This run uses the IHP SG13G2 PDK with a modified .lib file. The gates' delay, capacitance and power values were changed, so the results differ from those of the original IHP SG13G2. The other PDK files (.lef, .gds, wire RC) are unchanged.

[src/rtl/nibble_tx_pkg.sv]
// nibble_tx_pkg: shared state encoding and frame constants for the nibble parity transmitter
package nibble_tx_pkg;
  typedef enum logic [2:0] {S_IDLE, S_START, S_DATA, S_PARITY, S_STOP} state_t;
  localparam int FRAME_BITS = 7;
  localparam logic IDLE_LEVEL = 1'b1;
endpackage

[src/rtl/nibble_tx_baud.sv]
// nibble_tx_baud: bit-period counter that ticks on the last cycle of each serial bit
module nibble_tx_baud #(
  parameter int CLKS_PER_BIT = 4
) (
  input  logic clk,
  input  logic rst_n,
  input  logic clear,
  output logic tick
);
  localparam int W = $clog2(CLKS_PER_BIT + 1);
  localparam logic [W-1:0] LAST = W'(CLKS_PER_BIT - 1);
  logic [W-1:0] cnt_q, cnt_d;
  assign tick  = cnt_q == LAST;
  assign cnt_d = (clear || tick) ? '0 : cnt_q + 1'b1;
  // count cycles within the current bit, held at 0 while idle so a frame starts aligned
  always_ff @(posedge clk or negedge rst_n)
    if (!rst_n) cnt_q <= '0;
    else        cnt_q <= cnt_d;
endmodule

[src/rtl/nibble_parity_tx.sv]
// nibble_parity_tx: serialises a nibble plus its parity bit as start/data/parity/stop; PARITY_CHECK_EN adds a parity checker
module nibble_parity_tx
  import nibble_tx_pkg::*;
#(
  parameter int CLKS_PER_BIT = 4
) (
  input  logic clk,
  input  logic rst_n,
  input  logic I0,
  input  logic I1,
  input  logic I2,
  input  logic I3,
  input  logic paridade_par,
  input  logic in_valid,
  output logic in_ready,
  output logic tx_out,
  output logic busy,
  output logic frame_done,
  output logic parity_err
);
  state_t state_q, state_d;
  logic [1:0] idx_q, idx_d;
  logic [3:0] data_q, data_d;
  logic par_q, par_d;
  logic tick;
  logic accept;

  nibble_tx_baud #(.CLKS_PER_BIT(CLKS_PER_BIT)) u_baud (
    .clk   (clk),
    .rst_n (rst_n),
    .clear (state_q == S_IDLE),
    .tick  (tick)
  );

  assign in_ready   = state_q == S_IDLE;
  assign busy       = !in_ready;
  assign accept     = in_valid && in_ready;
  assign frame_done = (state_q == S_STOP) && tick;

  // next-state: capture on acceptance, advance one frame bit on each tick
  always_comb begin
    state_d = state_q;
    idx_d   = idx_q;
    data_d  = data_q;
    par_d   = par_q;
    case (state_q)
      S_IDLE: if (in_valid) begin
        state_d = S_START;
        data_d  = {I3, I2, I1, I0};
        par_d   = paridade_par;
      end
      S_START: if (tick) begin
        state_d = S_DATA;
        idx_d   = 2'd0;
      end
      S_DATA: if (tick) begin
        idx_d = idx_q + 2'd1;
        if (idx_q == 2'd3) state_d = S_PARITY;
      end
      S_PARITY: if (tick) state_d = S_STOP;
      S_STOP:   if (tick) state_d = S_IDLE;
      default:  state_d = S_IDLE;
    endcase
  end

  // serial line is a pure decode of the registered state, so reset drives it idle immediately
  always_comb
    tx_out = (state_q == S_START)  ? 1'b0 :
             (state_q == S_DATA)   ? data_q[idx_q] :
             (state_q == S_PARITY) ? par_q : IDLE_LEVEL;

  // frame state and captured nibble
  always_ff @(posedge clk or negedge rst_n)
    if (!rst_n) begin
      state_q <= S_IDLE;
      idx_q   <= '0;
      data_q  <= '0;
      par_q   <= 1'b0;
    end else begin
      state_q <= state_d;
      idx_q   <= idx_d;
      data_q  <= data_d;
      par_q   <= par_d;
    end

`ifdef PARITY_CHECK_EN
  logic perr_q, perr_d;
  assign perr_d     = accept ? ((I0 ^ I1 ^ I2 ^ I3) != paridade_par) : perr_q;
  assign parity_err = perr_q;
  // mismatch flag refreshed on every acceptance and held in between
  always_ff @(posedge clk or negedge rst_n)
    if (!rst_n) perr_q <= 1'b0;
    else        perr_q <= perr_d;
`else
  assign parity_err = 1'b0;
`endif
endmodule

[config.mk]
export PLATFORM = ihp-sg13g2
export DESIGN_NAME = nibble_parity_tx
export DESIGN_NICKNAME = d
export VERILOG_FILES = /design/src/rtl/nibble_tx_pkg.sv /design/src/rtl/nibble_tx_baud.sv /design/src/rtl/nibble_parity_tx.sv
export SDC_FILE = /design/constraint.sdc
export NUM_CORES = 1
export LEC_CHECK = 0
export ABC_AREA = 0
export BUFFER_PORTS_ARGS = -buffer_cell sg13g2_buf_1
export CELL_PAD_IN_SITES_DETAIL_PLACEMENT = 0
export CELL_PAD_IN_SITES_GLOBAL_PLACEMENT = 1
export CORE_AREA = 22 22 85 88
export DETAILED_ROUTE_END_ITERATION = 6
export DIE_AREA = 0 0 107 110
export LIB_FILES = /design/modified/sg13g2_stdcell_typ_1p20V_25C.lib
export PLACE_DENSITY_LB_ADDON = 0.15
export SETUP_SLACK_MARGIN = 0.15
export SLEW_MARGIN = 20
export SYNTH_ARGS = -nofsm -noshare
export SYNTH_HDL_FRONTEND = slang
export SYNTH_SLANG_ARGS = --single-unit
[constraint.sdc]
create_clock -name clk -period 0.95 [get_ports clk]
set_clock_uncertainty 0.05 [all_clocks]
set_input_delay 0 -clock clk [delete_from_list [all_inputs] [get_ports clk]]
set_output_delay 0 -clock clk [all_outputs]
set_load 0.02 [all_outputs]
[ihp-sg13g2_excerpts/config.mk]
# From ihp-sg13g2/config.mk (excerpt)
# A value set with ?= is a default, which the design's own settings replace.
export DONT_USE_CELLS += \
sg13g2_lgcp_1 \
sg13g2_sighold \
sg13g2_slgcp_1 \
sg13g2_dfrbp_2
export MIN_ROUTING_LAYER    ?= Metal2
export MAX_ROUTING_LAYER    ?= Metal5
[ihp-sg13g2_excerpts/tech.lef]
# From ihp-sg13g2/lef/sg13g2_tech.lef (excerpt)
LAYER Metal2
  TYPE ROUTING ;
  DIRECTION VERTICAL ;
  PITCH 0.48 ;
  WIDTH 0.20 ;
END Metal2
LAYER Metal3
  TYPE ROUTING ;
  DIRECTION HORIZONTAL ;
  PITCH 0.42 ;
  WIDTH 0.20 ;
END Metal3
LAYER Metal4
  TYPE ROUTING ;
  DIRECTION VERTICAL ;
  PITCH 0.48 ;
  WIDTH 0.20 ;
END Metal4
LAYER Metal5
  TYPE ROUTING ;
  DIRECTION HORIZONTAL ;
  PITCH 0.42 ;
  WIDTH 0.20 ;
END Metal5
# From ihp-sg13g2/lef/sg13g2_stdcell.lef (excerpt)
SITE CoreSite
  CLASS CORE ;
  SIZE 0.48 BY 3.78 ;
END CoreSite
[ihp-sg13g2_excerpts/setRC.tcl]
# From ihp-sg13g2/setRC.tcl (excerpt)
# Resistance in kohm and capacitance in pF, per um of wire. Final timing uses extracted values instead.
set_layer_rc -layer Metal2 -resistance 2.53519E-03 -capacitance 1.69121E-04
set_layer_rc -layer Metal3 -resistance 1.54329E-03 -capacitance 1.82832E-04
set_layer_rc -layer Metal4 -resistance 6.31424E-04 -capacitance 1.66454E-04
set_layer_rc -layer Metal5 -resistance 6.84051E-04 -capacitance 8.57431E-05
set_wire_rc -signal -resistance 2.07259E-03 -capacitance 1.73072E-04
set_wire_rc -clock -resistance 2.48603E-03 -capacitance 1.44812E-04
[ihp-sg13g2_excerpts/modified/cells.lib]
/* modified .lib (not the original values) */
/* Excerpt of the modified library that the flow read. Cells: for some kinds of gate, the type with
   the most instances after synthesis of run 1. Some cells of the worst setup path after synthesis
   of run 1 are included. Some of that path's arcs have their delay table, with only the index
   points near the path's slews and loads. Of an arc's conditions, only those that set its delay on
   the path are kept. Further tables are examples, with their first few index points only.
   Everything else is left out. */
/* /design/modified/sg13g2_stdcell_typ_1p20V_25C.lib (modified) */
library (sg13g2_stdcell_typ_1p20V_25C) {
  delay_model : table_lookup;
  capacitive_load_unit (1,pf);
  leakage_power_unit : "1pW";
  time_unit : "1ns";
  voltage_unit : "1V";
  input_threshold_pct_fall : 50;
  input_threshold_pct_rise : 50;
  nom_voltage : 1.2;
  output_threshold_pct_fall : 50;
  output_threshold_pct_rise : 50;
  slew_lower_threshold_pct_fall : 20;
  slew_lower_threshold_pct_rise : 20;
  slew_upper_threshold_pct_fall : 80;
  slew_upper_threshold_pct_rise : 80;
  power_lut_template (POWER_7x7ds1) {
    variable_1 : input_transition_time;
    variable_2 : total_output_net_capacitance;
  }
  lu_table_template (TIMING_DELAY_7x7ds1) {
    variable_1 : input_net_transition;
    variable_2 : total_output_net_capacitance;
  }
  power_lut_template (passive_POWER_7x1ds1) {
    variable_1 : input_transition_time;
  }
  cell (sg13g2_a21oi_1) {
    area : 9.072;
    cell_leakage_power : 246.126;
    pin (Y) {
      direction : "output";
      function : "!((A1*A2)+B1)";
      timing () {
        related_pin : "A1";
        timing_sense : negative_unate;
        timing_type : combinational;
        cell_rise (TIMING_DELAY_7x7ds1) {
          index_1 ("0.0186, 0.0966");
          index_2 ("0.001, 0.0234, 0.039");
          values ( \
            "0.0483175, 0.184064, 0.276798", \
            "0.0748272, 0.217497, 0.310668" \
          );
        }
      }
    }
    pin (A1) {
      direction : "input";
      capacitance : 0.00289336;
    }
    pin (A2) {
      direction : "input";
      capacitance : 0.00292751;
    }
    pin (B1) {
      direction : "input";
      capacitance : 0.00276316;
    }
  }
  cell (sg13g2_buf_8) {
    area : 23.5872;
    cell_leakage_power : 1378.45;
    pin (X) {
      direction : "output";
      function : "A";
      timing () {
        related_pin : "A";
        timing_sense : positive_unate;
        timing_type : combinational;
        cell_fall (TIMING_DELAY_7x7ds1) {
          index_1 ("0.0186, 0.0966");
          index_2 ("0.001, 0.1872");
          values ( \
            "0.0661928, 0.135013", \
            "0.105208, 0.175299" \
          );
        }
      }
      internal_power () {
        related_pin : "A";
        rise_power (POWER_7x7ds1) {
          index_1 ("0.0186, 0.0966");
          index_2 ("0.001, 0.1872");
          values ( \
            "0.0413347, 0.0460621", \
            "0.0405205, 0.0437917" \
          );
        }
      }
    }
    pin (A) {
      direction : "input";
      capacitance : 0.00668131;
    }
  }
  cell (sg13g2_dfrbpq_1) {
    area : 48.9888;
    cell_leakage_power : 1026.14;
    pin (Q) {
      direction : "output";
      function : "IQ";
      timing () {
        related_pin : "CLK";
        timing_sense : non_unate;
        timing_type : rising_edge;
        cell_fall (TIMING_DELAY_7x7ds1) {
          index_1 ("0.0186, 0.0966");
          index_2 ("0.001, 0.0234");
          values ( \
            "0.148114, 0.200753", \
            "0.184218, 0.236979" \
          );
        }
      }
    }
    pin (CLK) {
      direction : "input";
      capacitance : 0.00213265;
      internal_power () {
        rise_power (passive_POWER_7x1ds1) {
          index_1 ("0.0186, 0.0966, 0.174");
          values ( \
            "0.00872697, 0.0084218, 0.00844265" \
          );
        }
      }
    }
    pin (D) {
      direction : "input";
      capacitance : 0.00109311;
    }
    pin (RESET_B) {
      direction : "input";
      capacitance : 0.00391673;
    }
    ff (IQ,IQN) {
      clear : "RESET_B'";
      clocked_on : "CLK";
      next_state : "D";
    }
  }
  cell (sg13g2_inv_1) {
    area : 5.4432;
    cell_leakage_power : 158.768;
    pin (Y) {
      direction : "output";
      function : "!(A)";
      timing () {
        related_pin : "A";
        timing_sense : negative_unate;
        timing_type : combinational;
        cell_rise (TIMING_DELAY_7x7ds1) {
          index_1 ("0.0186, 0.0966, 0.174");
          index_2 ("0.001, 0.0234, 0.039");
          values ( \
            "0.0316696, 0.130741, 0.197331", \
            "0.0613434, 0.196164, 0.265407", \
            "0.0761673, 0.247986, 0.325305" \
          );
        }
      }
    }
    pin (A) {
      direction : "input";
      capacitance : 0.0026954;
    }
  }
  cell (sg13g2_mux2_1) {
    area : 18.144;
    cell_leakage_power : 554.263;
    pin (X) {
      direction : "output";
      function : "(!S*A0)+(S*A1)";
      timing () {
        related_pin : "S";
        timing_sense : negative_unate;
        timing_type : combinational;
        when : "(A0 * !A1)";
        cell_rise (TIMING_DELAY_7x7ds1) {
          index_1 ("0.0966, 0.174, 0.3294");
          index_2 ("0.001, 0.0234, 0.039");
          values ( \
            "0.202454, 0.296764, 0.356192", \
            "0.230619, 0.324894, 0.384215", \
            "0.270596, 0.364959, 0.424364" \
          );
        }
      }
      internal_power () {
        related_pin : "S";
        rise_power (POWER_7x7ds1) {
          index_1 ("0.0186, 0.0966");
          index_2 ("0.001, 0.0234, 0.039");
          values ( \
            "0.00907677, 0.00945737, 0.00948487", \
            "0.00898543, 0.00934673, 0.00940513" \
          );
        }
      }
    }
    pin (A0) {
      direction : "input";
      capacitance : 0.00255811;
    }
    pin (A1) {
      direction : "input";
      capacitance : 0.00265384;
    }
    pin (S) {
      direction : "input";
      capacitance : 0.00464629;
    }
  }
  cell (sg13g2_nand2_2) {
    area : 10.8864;
    pin (Y) {
      direction : "output";
      function : "!(A*B)";
      timing () {
        related_pin : "B";
        timing_sense : negative_unate;
        timing_type : combinational;
        cell_fall (TIMING_DELAY_7x7ds1) {
          index_1 ("0.174, 0.3294, 0.6408");
          index_2 ("0.001, 0.0468");
          values ( \
            "0.0820425, 0.233975", \
            "0.101428, 0.294061", \
            "0.126613, 0.387997" \
          );
        }
      }
    }
    pin (A) {
      direction : "input";
      capacitance : 0.00615078;
    }
    pin (B) {
      direction : "input";
      capacitance : 0.00628444;
    }
  }
  cell (sg13g2_nand3_1) {
    area : 9.072;
    cell_leakage_power : 260.683;
    pin (Y) {
      direction : "output";
      function : "!(A*B*C)";
    }
    pin (A) {
      direction : "input";
      capacitance : 0.00316775;
    }
    pin (B) {
      direction : "input";
      capacitance : 0.00331044;
    }
    pin (C) {
      direction : "input";
      capacitance : 0.00327709;
    }
  }
  cell (sg13g2_nor2_1) {
    area : 7.2576;
    cell_leakage_power : 127.702;
    pin (Y) {
      direction : "output";
      function : "!(A+B)";
    }
    pin (A) {
      direction : "input";
      capacitance : 0.00243254;
    }
    pin (B) {
      direction : "input";
      capacitance : 0.00233525;
    }
  }
  cell (sg13g2_nor3_2) {
    area : 16.3296;
    pin (Y) {
      direction : "output";
      function : "!(A+B+C)";
      timing () {
        related_pin : "A";
        timing_sense : negative_unate;
        timing_type : combinational;
        cell_rise (TIMING_DELAY_7x7ds1) {
          index_1 ("0.0186, 0.0966, 0.174");
          index_2 ("0.001, 0.0468, 0.078");
          values ( \
            "0.071915, 0.282748, 0.424184", \
            "0.0977371, 0.310927, 0.452875", \
            "0.113068, 0.333316, 0.475305" \
          );
        }
      }
    }
    pin (A) {
      direction : "input";
      capacitance : 0.00460775;
    }
    pin (B) {
      direction : "input";
      capacitance : 0.00460144;
    }
    pin (C) {
      direction : "input";
      capacitance : 0.00445748;
    }
  }
  cell (sg13g2_o21ai_1) {
    area : 9.072;
    cell_leakage_power : 301.403;
    pin (Y) {
      direction : "output";
      function : "!((A1+A2)*B1)";
      timing () {
        related_pin : "A1";
        timing_sense : negative_unate;
        timing_type : combinational;
        cell_rise (TIMING_DELAY_7x7ds1) {
          index_1 ("0.0186, 0.0966, 0.174");
          index_2 ("0.001, 0.0234, 0.039");
          values ( \
            "0.116973, 0.391347, 0.579222", \
            "0.16686, 0.448056, 0.636426", \
            "0.199297, 0.496589, 0.685648" \
          );
        }
      }
    }
    pin (A1) {
      direction : "input";
      capacitance : 0.00337155;
    }
    pin (A2) {
      direction : "input";
      capacitance : 0.0033406;
    }
    pin (B1) {
      direction : "input";
      capacitance : 0.00320963;
    }
  }
  cell (sg13g2_tielo) {
    area : 7.2576;
    cell_leakage_power : 151.562;
    pin (L_LO) {
      direction : "output";
      function : "0";
    }
  }
  cell (sg13g2_xnor2_1) {
    area : 14.5152;
    cell_leakage_power : 260.988;
    pin (Y) {
      direction : "output";
      function : "!(A^B)";
      timing () {
        related_pin : "A";
        timing_sense : non_unate;
        timing_type : combinational;
        cell_rise (TIMING_DELAY_7x7ds1) {
          index_1 ("0.0186, 0.0966, 0.174");
          index_2 ("0.001, 0.0234, 0.039");
          values ( \
            "0.0603797, 0.206921, 0.306745", \
            "0.090951, 0.242627, 0.342856", \
            "0.109942, 0.273467, 0.374562" \
          );
        }
      }
    }
    pin (A) {
      direction : "input";
      capacitance : 0.00584666;
    }
    pin (B) {
      direction : "input";
      capacitance : 0.00529184;
    }
  }
}
(results with the modified .lib)
# --- Use of the excerpt's cells after synthesis of run 1 ---
synth_cell_usage:
  columns: ["cell_type", "n", "area_um2"]
  rows:
  - ["dfrbpq_1", 13, 636.9]
  - ["mux2_1", 5, 90.7]
  - ["a21oi_1", 5, 45.4]
  - ["nor2_1", 5, 36.3]
  - ["inv_1", 5, 27.2]
  - ["xnor2_1", 3, 43.5]
  - ["nand3_1", 3, 27.2]
  - ["buf_8", 2, 47.2]
  - ["o21ai_1", 2, 18.1]
  - ["nor3_2", 1, 16.3]
  - ["nand2_2", 1, 10.9]
  - ["tielo", 1, 7.3]
  - ["types not in the excerpt (10)", 16, 183.3]
  - ["total", 62, 1190.2]

# --- Worst setup path after synthesis of run 1, arc by arc ---
# OpenSTA, ideal clock, no wires.
synth_launch:
  kind: "flip-flop to flip-flop"
  launch_clock_arrival_ns: 0.0000
synth_arcs:
  columns: ["cell_type", "arc", "edges", "in_slew_ns", "output_load_pF", "arc_delay_ns"]
  rows:
  - ["dfrbpq_1", "CLK->Q", "rise->fall", 0.0000, 0.0066, 0.1526]
  - ["buf_8", "A->X", "fall->fall", 0.0292, 0.0226, 0.0795]
  - ["nor3_2", "A->Y", "fall->rise", 0.0256, 0.0341, 0.2268]
  - ["nand2_2", "B->Y", "rise->fall", 0.2522, 0.0230, 0.1747]
  - ["mux2_1", "S->X", "fall->rise", 0.1221, 0.0011, 0.2121]
synth_capture:
  arrival_time_ns: 0.8456
  t_required_ns: 0.7844
  setup_slack_ns: -0.0612

(results with the modified .lib)
==> key figures, run 1 <==
Outcome
  • Outcome: complete, but fails checks
  • Failing checks: negative setup slack

Finish
  • Final std cells w/o fill: 102
  • Final net count: 111
  • Area growth syn-to-layout: 41.9%
  • Fin util: 41.8%
  • Diodes inserted: 0
  • Share of post-route cells with drive strength above 1: 34.3%

Setup path
  • Crit Path Category: register to output port
  • Critical R2R Capture: idx_q[0]
  • CP startpoint: idx_q[1]
  • Critical Path End: tx_out
  • Crit path cell chain: mux4_1 > nor3_2 > o21ai_1 > buf_2
  • CP arrival: 0.99 ns
  • Critical path depth: 4
  • CP required: 0.90 ns
  • CP endpoint kind: output port
  • Slowest stage cell on the critical path: mux4_1
  • CP Max Fanout: 2
  • Cell family with the largest share of critical-path delay: multiplexers
  • Startpoint Class: register
  • Reg2reg setup slack: -0.02 ns
  • Slowest cell delay on critical path: 0.30 ns
  • R2r worst-path depth: 5
  • Buf+Inv Stages, Crit Path: 1
  • FF-to-FF Start: u_baud.cnt_q[2]

Detailed routing
  • Highest layer used for signal routing: Metal4
  • First-pass iteration count of the detailed router: 4
  • Metal3 wire len: 996 um
  • Vias per std cell: 5.51
  • # DRC: 0
  • Iter 0 DRT Violations: 41
  • WL Metal4: 77 um
  • Metal2 wire length: 1.20 mm
  • Final ANT Viol Nets: 0
  • Vias: 562
  • DRT Wirelength: 2.28 mm
  • Routed WL per cell: 22.3 um

Die
  • I/O Pins: 13
  • Tap cells: 0
  • Die Ht: 110 um
  • Die width: 107 um
  • Placement Rows: 17
  • Starting Density: 29.5%
  • CORE AREA: 4040 sq um
  • Total die area: 11800 sq um

Placed design
  • Placed Cells incl. Taps: 82
  • Post-place setup slack: -0.00508 ns
  • IO Port Bufs: 11
  • RePlAce Congestion: 0.489
  • Dpl hpwl: 1.66 mm

GRT
  • Antenna violations before repair: 0
  • Largest net degree at the start of global routing: 8
  • GRT overflow: 0
  • First-pass GRT wire length: 3.64 mm
  • Tot GR Track Use: 2.99%
  • Vias in the first global route: 586

Power and ir drop
  • Tot Pwr: 2.23 mW
  • Max VDD drop: 0.0121 V
  • Power per cell area: 1320 nW/um^2
  • Cell leakage power: 397 nW

Logic synthesis
  • Share of Yosys cell area claimed by the top area cell type: 53.5%
  • Commonest cells post-synth: 13 x dfrbpq_1, 5 x a21oi_1, 5 x inv_1, 5 x mux2_1, 5 x nor2_1
  • Cell area after synthesis: 1190 sq um
  • Synth area leaders: dfrbpq_1 54%, mux2_1 7.6%, buf_8 4.0%, a21oi_1 3.8%, xnor2_1 3.7%
  • Synth Instances: 62
  • Yosys warns: 1
  • XOR/XNOR share of the synthesized area: 3.66%
  • Main flop type after synthesis: dfrbpq_1
  • Syn Area/Cell: 19.2 sq um
  • Post-synthesis sequential area ratio: 53.5%
  • Simple-gate share of the synthesized area: 17.2%
  • Most numerous cell in the Yosys netlist: dfrbpq_1
  • Mux share of post-synthesis cell area: 10.8%
  • Synth area leader: dfrbpq_1
  • Largest family of logic cells by synthesized area: simple AND/OR/NAND/NOR gates
  • Syn nets: 70
  • Compound-Gate Fraction of Synth Area: 6.55%
  • Flops & latches, synth: 13
  • Synth cell types: 22

STA
  • Peak Freq: 959 MHz
  • Pins Over Slew Limit: 0
  • Slew headroom: 91.7%
  • Setup violators final: 2
  • Setup ws final: -0.0930 ns
  • Final min period: 1.04 ns
  • Worst slew pin tran: 0.209 ns
  • Max-fanout violation count: 0
  • Final Cycle Share: 110%
  • Final Hold Viols: 0
  • RSZ-0062 raised after global routing: true
  • Hold Slack: 0.0971 ns

Clock tree
  • Number of buffers created by CTS: 3
  • Clk Latency, worst-skew pair: 0.17 ns
  • Clock Path Buffers: 2
  • TritonCTS clock tree: built
  • Root buffer cell: buf_2
  • Depth of the CTS H-tree: 1
  • Worst-path clk slew: 0.07 ns
  • CTS Sinks: 13

Min path
  • Hold WC Path Type: input port to async pin

Run
  • Max cap viols: 0
## repair_timing
item	in CTS	in global routing
hold endpoints to repair	5	0
gates resized for setup	24	7
setup buffers	6	5
hold buffers	5	0
endpoints found under the setup margin	15	15
pin swaps	7	5
## registers in the layout, summed over array words and instances (netlist names)
name and flops:
data_q 4, state_q 3, u_baud.cnt_q 3, idx_q 2, par_q 1
## layout by cell type, fill, tap and decap left out, drive strengths merged
| cell type | n |
|---|---|
| nand2 | 3 |
| mux2 | 5 |
| dlygate4sd3 | 5 |
| nand3b | 1 |
| nand3 | 3 |
| nand2b | 2 |
| a21oi | 5 |
| buf | 39 |
| o21ai | 2 |
| dfrbpq | 13 |
| nor3 | 5 |
| nor2 | 5 |
| mux4 | 1 |
| tielo | 1 |
| inv | 5 |
| a221oi | 1 |
| nand4 | 1 |
| xnor2 | 3 |
| nor4 | 2 |
## report_power, final
part / internal [mW] / switching, mW / total (mW)
clock network: 0.0931 / 0.0994 / 0.193
logic: 0.642 / 0.424 / 1.07
registers: 0.864 / 0.112 / 0.976
total: 1.60 / 0.635 / 2.23
## how the worst min path moves through the flow
stage	cells past startpoint	endpoint	start
after detailed placement	2	data_q[2]	I2
after floorplan	0	data_q[0]	rst_n
after global placement	2	data_q[0]	I0
after CTS	4	idx_q[1]	in_valid
final	1	state_q[0]	rst_n
after global routing	1	state_q[0]	rst_n
## per-layer routing
metal   track usage, %  vias to the layer above
Metal5               0                        -
Metal4               0                        0
Metal3            4.62                       12
Metal2            7.68                      248
Metal1               -                      302
## kinds of logic after synthesis
group | Yosys count
simple gates | 22
buf+inv | 9
xor+xnor | 3
flops | 13
other cells | 1
mux | 6
compound gates | 8
## per-stage QoR
stage / TNS [ns] / area, sq um
2_1_floorplan: -0.315 / 1200
3_3_place_gp: -0.00399 / 1310
3_5_place_dp: -0.00508 / 1310
4_1_cts: -0.152 / 1590
5_1_grt: -0.437 / 1690
6_report: -0.116 / 1690
## final cells by class
type	instances	area (sq um)
Fill cell	256	2350
Multi-Input combinational cell	39	503
Clock buffer	4	36.3
Tie cell	1	7.26
Timing Repair Buffer	40	452
Inverter	5	43.5
Sequential cell	13	648
Power figures use the tool's default switching activity.
==> run 2, diff against run 1 <==
--- a/config.mk
+++ b/config.mk
@@ -19,3 +19,4 @@
 export SYNTH_ARGS = -nofsm -noshare
 export SYNTH_HDL_FRONTEND = slang
+export SYNTH_HIERARCHICAL = 1
 export SYNTH_SLANG_ARGS = --single-unit
==> constraint.sdc (replaced) <==
create_clock -name clk -period 0.95 [get_ports clk]
set_clock_uncertainty 0.05 [all_clocks]
set_input_delay 0.095 -clock clk [delete_from_list [all_inputs] [get_ports clk]]
set_output_delay 0.095 -clock clk [all_outputs]
set_load 0.02 [all_outputs]
(results with the modified .lib)
==> run 2 against run 1 <==
- the flow still finishes with violations (negative setup slack)
- worst setup slack got worse by 0.034 ns
- first-iteration DRC count increased by 120%
- flip-flop and latch count unchanged
- power increased by 7.6%
- synthesized cell count increased by 11%
- worst hold slack got worse by 0.0054 ns
- sequential share of layout area decreased by 0.58 points
- fmax decreased by 3.2%
- critical endpoint unchanged
==> key figures, run 2 <==
Outcome
  • Outcome: complete, but fails checks
  • Failing checks: negative setup slack

STA
  • Setup ws final: -0.127 ns
  • Final Cycle Share: 113%
  • Slew headroom: 92.5%
  • Peak Freq: 928 MHz
  • Final min period: 1.08 ns
  • Final Hold Viols: 0
  • Pins Over Slew Limit: 0
  • Setup TNS: -0.310 ns
  • RSZ-0062 raised after global routing: true
  • Max-fanout violation count: 0
  • Worst slew pin tran: 0.188 ns
  • Hold Slack: 0.0917 ns
  • Setup violators final: 6

Power and ir drop
  • Power per cell area: 1410 nW/um^2
  • Reg power frac: 40.8%
  • Logic gate share of total power: 51.5%
  • Clock group share of total power: 7.7%
  • Switching power of the nets: 693 uW
  • Cell leakage power: 400 nW
  • Max VDD drop: 0.00727 V
  • Switching share of power: 28.8%
  • Internal Power: 1.71 mW

Run
  • Max cap viols: 0

Finish
  • Top Registers: data_q: 4 flops, state_q: 3 flops, u_baud/cnt_q: 3 flops
  • Final std cells w/o fill: 109
  • Reg with most FFs: data_q
  • Area growth syn-to-layout: 36.6%
  • Max FFs per register: 4
  • Diodes inserted: 0
  • Commonest non-fill, non-tap cell in the layout: buf_1
  • Most frequent cells in the layout: 28 x buf_1, 9 x dfrbpq_1, 9 x buf_8
  • Fin util: 42.2%
  • Share of post-route cells with drive strength above 1: 31.2%
  • Final net count: 118

Detailed routing
  • # DRC: 0
  • First-pass iteration count of the detailed router: 4
  • Iter 0 DRT Violations: 90
  • Final ANT Viol Nets: 0
  • Vias per std cell: 5.41
  • DRT Wirelength: 2.40 mm
  • Vias: 590
  • Routed WL per cell: 22.0 um

Logic synthesis
  • Mux share of post-synthesis cell area: 10.2%
  • Share of Yosys cell area claimed by the top area cell type: 51.0%
  • Largest family of logic cells by synthesized area: simple AND/OR/NAND/NOR gates
  • Commonest cells post-synth: 13 x dfrbpq_1, 7 x mux2_1, 6 x nor2_1
  • Simple-gate share of the synthesized area: 18.5%
  • Main flop type after synthesis: dfrbpq_1
  • Synth area leader: dfrbpq_1
  • Compound-Gate Fraction of Synth Area: 7.85%
  • Most numerous cell in the Yosys netlist: dfrbpq_1
  • Post-synthesis sequential area ratio: 51.0%
  • Synth area leaders: dfrbpq_1 51%, mux2_1 10%, buf_16 3.6%, nand4_1 3.5%, nor2_1 3.5%
  • Yosys warns: 4
  • Synth Instances: 69
  • Synth cell types: 22
  • Flops & latches, synth: 13
  • Syn Area/Cell: 18.1 sq um
  • Cell area after synthesis: 1250 sq um
  • Syn nets: 77
  • XOR/XNOR share of the synthesized area: 2.33%

Die
  • Die Ht: 110 um
  • CORE AREA: 4040 sq um
  • I/O Pins: 13
  • Starting Density: 30.9%
  • Die width: 107 um
  • Total die area: 11800 sq um
  • Tap cells: 0
  • Placement Rows: 17

GRT
  • Largest net degree at the start of global routing: 8
  • Antenna violations before repair: 0
  • Tot GR Track Use: 3.00%
  • Vias in the first global route: 587
  • First-pass GRT wire length: 3.77 mm
  • GRT overflow: 0

Setup path
  • CP required: 0.81 ns
  • CP Max Fanout: 3
  • R2r worst-path depth: 6
  • Startpoint Class: register
  • CP endpoint kind: output port
  • CP arrival: 0.93 ns
  • Critical R2R Capture: state_q[2]
  • Crit Path Category: register to output port
  • FF-to-FF Start: u_baud/cnt_q[0]
  • Reg2reg setup slack: -0.05 ns

Clock tree
  • CTS Hold Buffers Added: 0
  • Worst-path clk slew: 0.07 ns
  • Number of buffers created by CTS: 3
  • TritonCTS clock tree: built
  • Depth of the CTS H-tree: 1
  • Clock Path Buffers: 2
  • Clk Latency, worst-skew pair: 0.17 ns
  • CTS Sinks: 13
  • Root buffer cell: buf_2

Min path
  • Hold depth: 2
  • Hold_sp: paridade_par
  • Worst Hold End: par_q
  • Hold WC Path Type: input port to register

Placed design
  • Placed Cells incl. Taps: 88
  • IO Port Bufs: 11
  • Dpl hpwl: 1.66 mm
  • RePlAce Congestion: 0.482
  • Post-place setup slack: -0.0539 ns
## run 2: critical path, cell delays in order (launching register included)
cell and delay (ns):
dfrbpq_2 0.21, mux2_1 0.22, a22oi_1 0.12, nand3_1 0.10
buf_2 0.12
## run 2: repair_timing
action,CTS,global route
pin swaps,17,9
setup endpoints to repair,17,17
setup buffers,13,4
gates resized for setup,26,4
## run 2: cell type report
cell class,count,area [sq um]
Fill cell,252,2340
Sequential cell,13,644
Multi-Input combinational cell,45,513
Timing Repair Buffer,41,452
Inverter,5,52.6
Clock buffer,4,36.3
Tie cell,1,7.26
## run 2: metal layers
metal	global-route usage (%)	share of wire, %	routed length [um]	vias to the layer above
Metal2	7.76	53	1270	251
Metal1	-	-	-	323
Metal3	4.59	44	1050	16
Metal4	0	3.3	79	0
Metal5	0	0	0	-
## run 2: how the worst max path moves through the flow
| stage | from | slack [ns] | cells after the start | endpoint |
|---|---|---|---|---|
| 2_1_floorplan | state_q[1] | -0.04 | 4 | data_q[0] |
| 5_1_grt | idx_q[1] | -0.21 | 4 | tx_out |
| 3_5_place_dp | u_baud/cnt_q[1] | -0.05 | 5 | idx_q[0] |
| 6_report | idx_q[1] | -0.13 | 4 | tx_out |
| 4_1_cts | idx_q[1] | -0.16 | 4 | tx_out |
| 3_3_place_gp | u_baud/cnt_q[0] | -0.04 | 5 | idx_q[0] |
## run 2: kinds of logic after synthesis
family / Yosys count
other: 1
muxes: 7
buffers and inverters: 10
DFF: 13
and+or+nand+nor: 26
xor gates and xnor gates: 2
AOI/OAI and AO/OA: 10
## run 2: power by group through the flow
stage                     registers (mW)  logic (mW)  clock network [mW]
after global routing                1.01        1.34               0.213
after CTS                          0.999        1.10               0.194
final                              0.981        1.24               0.185
after floorplan                    0.937       0.636                   0
after detailed placement            1.02       0.713                   0
after global placement              1.02       0.715                   0
## run 2: through the flow
stage	total power, mW	cell area (sq um)
2_1_floorplan	1.57	1260
3_3_place_gp	1.73	1360
3_5_place_dp	1.73	1360
4_1_cts	2.29	1640
5_1_grt	2.56	1710
6_report	2.40	1710
==> run 3, diff against run 2 <==
ABC_AREA = 1   (was 0)
RECOVER_POWER = 50   (was not set)
(results with the modified .lib)
==> run 3 against run 2 <==
- the run still ends with negative setup slack unresolved
- die area unchanged
- flip-flop and latch count unchanged
- sequential power shrank 5.1%
- synthesized cell count up 29%
- clock-buffer cell count did not move
- first-iteration DRC count shrank 73%
- cell count up 16%
- worst setup slack better by 0.12 ns
- critical path depth rose by 1
- worst hold slack lost 0.045 ns
- wire length fell by 1.3%
- critical path type unchanged
- largest cell class unchanged
- largest power group unchanged
==> key figures, run 3 <==
Die
  • Tap cells: 0
  • Starting Density: 32.9%
  • CORE AREA: 4040 sq um
  • Die width: 107 um
  • Total die area: 11800 sq um
  • Placement Rows: 17
  • I/O Pins: 13
  • Die Ht: 110 um

Run
  • Max cap viols: 0

Power and ir drop
  • Clock group share of total power: 8.2%
  • Tot Pwr: 2.23 mW
  • Reg power frac: 41.7%
  • Power per cell area: 1260 nW/um^2
  • Internal Power: 1.50 mW
  • Logic gate share of total power: 50.0%
  • Max VDD drop: 0.0171 V
  • Cell leakage power: 374 nW
  • Switching share of power: 32.6%
  • Switching power of the nets: 727 uW

Detailed routing
  • DRT Wirelength: 2.37 mm
  • Iter 0 DRT Violations: 24
  • Vias: 609
  • Routed WL per cell: 18.8 um
  • Vias per std cell: 4.83
  • First-pass iteration count of the detailed router: 4
  • Highest layer used for signal routing: Metal4
  • Metal3 wire len: 1.06 mm
  • Metal2 wire length: 1.30 mm
  • # DRC: 0
  • Final ANT Viol Nets: 0
  • WL Metal4: 13 um

STA
  • Final min period: 0.961 ns
  • Max-fanout violation count: 0
  • Final Cycle Share: 101%
  • Pins Over Slew Limit: 0
  • Final Hold Viols: 0
  • Worst slew pin tran: 0.189 ns
  • Setup violators final: 1
  • Peak Freq: 1040 MHz
  • Setup ws final: -0.0109 ns
  • Slew headroom: 92.5%
  • RSZ-0062 raised after global routing: true

Logic synthesis
  • Synth Instances: 89
  • Yosys warns: 4
  • Post-synthesis sequential area ratio: 47.9%
  • Main flop type after synthesis: dfrbpq_1
  • Flops & latches, synth: 13
  • Syn Area/Cell: 14.9 sq um
  • Synth area leader: dfrbpq_1
  • Most numerous cell in the Yosys netlist: nor2_1
  • Commonest cells post-synth: 18 x nor2_1, 13 x dfrbpq_1, 9 x nor2_2
  • Synth area leaders: dfrbpq_1 48%, nor2_1 9.8%, nor2_2 7.4%, a21oi_2 5.5%, a21oi_1 4.1%
  • Share of Yosys cell area claimed by the top area cell type: 47.9%
  • Synth cell types: 20
  • Syn nets: 97
  • Cell area after synthesis: 1330 sq um

Setup path
  • Slowest cell delay on critical path: 0.22 ns
  • Buf+Inv Stages, Crit Path: 3
  • Cell family with the largest share of critical-path delay: buffers and inverters
  • CP arrival: 0.82 ns
  • CP endpoint kind: output port
  • Crit Path Category: register to output port
  • CP Max Fanout: 4
  • Startpoint Class: register
  • Slowest stage cell on the critical path: dfrbpq_2
  • Crit-path most repeated cell: buf_2
  • Crit path cell chain: inv_4 > nor3_2 > buf_2 > a21oi_1 > buf_2
  • CP required: 0.81 ns

Outcome
  • Failing checks: negative setup slack
  • Outcome: complete, but fails checks

Finish
  • Register area: 650 sq um
  • Commonest non-fill, non-tap cell in the layout: buf_1
  • Reg with most FFs: data_q
  • Post-Layout Inst Area: 1780 sq um
  • Fin util: 44.0%
  • Max FFs per register: 4
  • Share of post-route cells with drive strength above 1: 53.2%
  • Area growth syn-to-layout: 33.6%
  • Most frequent cells in the layout: 22 x buf_1, 14 x nor2_2, 13 x nor2_1
  • Top Registers: data_q: 4 flops, state_q: 3 flops, u_baud/cnt_q: 3 flops
  • Area of the multi-input gates: 639 sq um
  • Fillers: 269
  • Diodes inserted: 0
  • Final net count: 135

Placed design
  • Post-DP Area: 1490 sq um
  • Dpl hpwl: 1.78 mm
  • IO Port Bufs: 11
  • RePlAce Congestion: 0.483

GRT
  • Antenna violations before repair: 0
  • Vias in the first global route: 680
  • First-pass GRT wire length: 3.89 mm
  • Tot GR Track Use: 3.02%
  • GRT overflow: 0
  • Largest net degree at the start of global routing: 9

Clock tree
  • Root buffer cell: buf_2
  • Number of buffers created by CTS: 3
  • Worst-path clk slew: 0.07 ns
  • CTS Sinks: 13
  • TritonCTS clock tree: built
  • Clock Path Buffers: 2
  • Clk Latency, worst-skew pair: 0.16 ns
  • Depth of the CTS H-tree: 1

Min path
  • Hold WC Path Type: input port to register
-- run 3: cell count changes in the layout (fill, tap and decap cells not counted), moves of 4 or more --
cell and change:
nand4_1 -4, buf_2 +4, a21oi_2 +7, buf_8 -4, mux2_1 -7, nand2_2 +4
nor2_2 +10, o21ai_1 -4, buf_1 -6, nor2_1 +11
-- run 3: worst paths after layout --
kind                       slack, ns  cells past startpoint       startpoint         endpoint
hold reg to reg                 0.21                      1  u_baud/cnt_q[0]  u_baud/cnt_q[0]
hold / removal                  0.05                      3               I1        data_q[1]
setup / recovery               -0.01                      5       state_q[1]           tx_out
min in group asynchronous       0.14                      1            rst_n         idx_q[1]
setup reg to reg                   0                      8       state_q[1]         idx_q[0]
max in group asynchronous       0.45                      2            rst_n        data_q[2]
-- run 3: repair_timing --
action                                  4_1_cts  5_1_grt
pin swaps                                     5        6
endpoints found under the setup margin       16       17
setup buffers                                13        1
gates resized for setup                      20       15
hold buffers                                  0        0
-- run 3: layout make-up --
cell class	instances	share of cell area, %
repair buffers	35	19.7
flip-flops and latches	13	36.6
clock buffers	4	2.04
multi-input cells	61	36.0
inverters	12	5.31
tie cells	1	0.409
-- run 3: cell families (layout without fill, tap and decap cells) --
family,Yosys count,in the layout,synth area share (%)
simple gates,49,49,33.6
buf+inv,14,51,7.64
compound gates,12,12,10.4
flops,13,13,47.9
other cells,1,1,0.546
-- run 3: power groups by stage --
stage / Sequential (mW) / Clock, mW / Combinational, mW
after floorplan: 0.915 / 0 / 0.566
after global placement: 0.934 / 0 / 0.779
after CTS: 0.928 / 0.194 / 1.05
final: 0.931 / 0.184 / 1.12
after detailed placement: 0.935 / 0 / 0.783
after global routing: 0.949 / 0.216 / 1.25
-- run 3: stage by stage --
step | worst slack (ns) | std cells | TNS [ns] | hold WS, ns
6_report | -0.0109 | 126 | -0.0109 | 0.0469
5_1_grt | -0.0828 | 126 | -0.505 | 0.0334
4_1_cts | -0.0184 | 125 | -0.0279 | 0.0330
3_5_place_dp | -0.00954 | 108 | -0.0136 | 0.205
3_3_place_gp | -0.0185 | 108 | -0.0293 | 0.203
2_1_floorplan | 0.108 | 89 | 0 | 0.138
-- run 3: worst min-delay path, stage by stage --
cell	delay, ns
buf_1	0.06
nor2_2	0.06
a21oi_2	0.03
-- run 3: layer usage --
metal | up-vias | track usage [%]
Metal1 | 356 | -
Metal2 | 251 | 7.39
Metal3 | 2 | 4.94
Metal4 | 0 | 0
Metal5 | - | 0
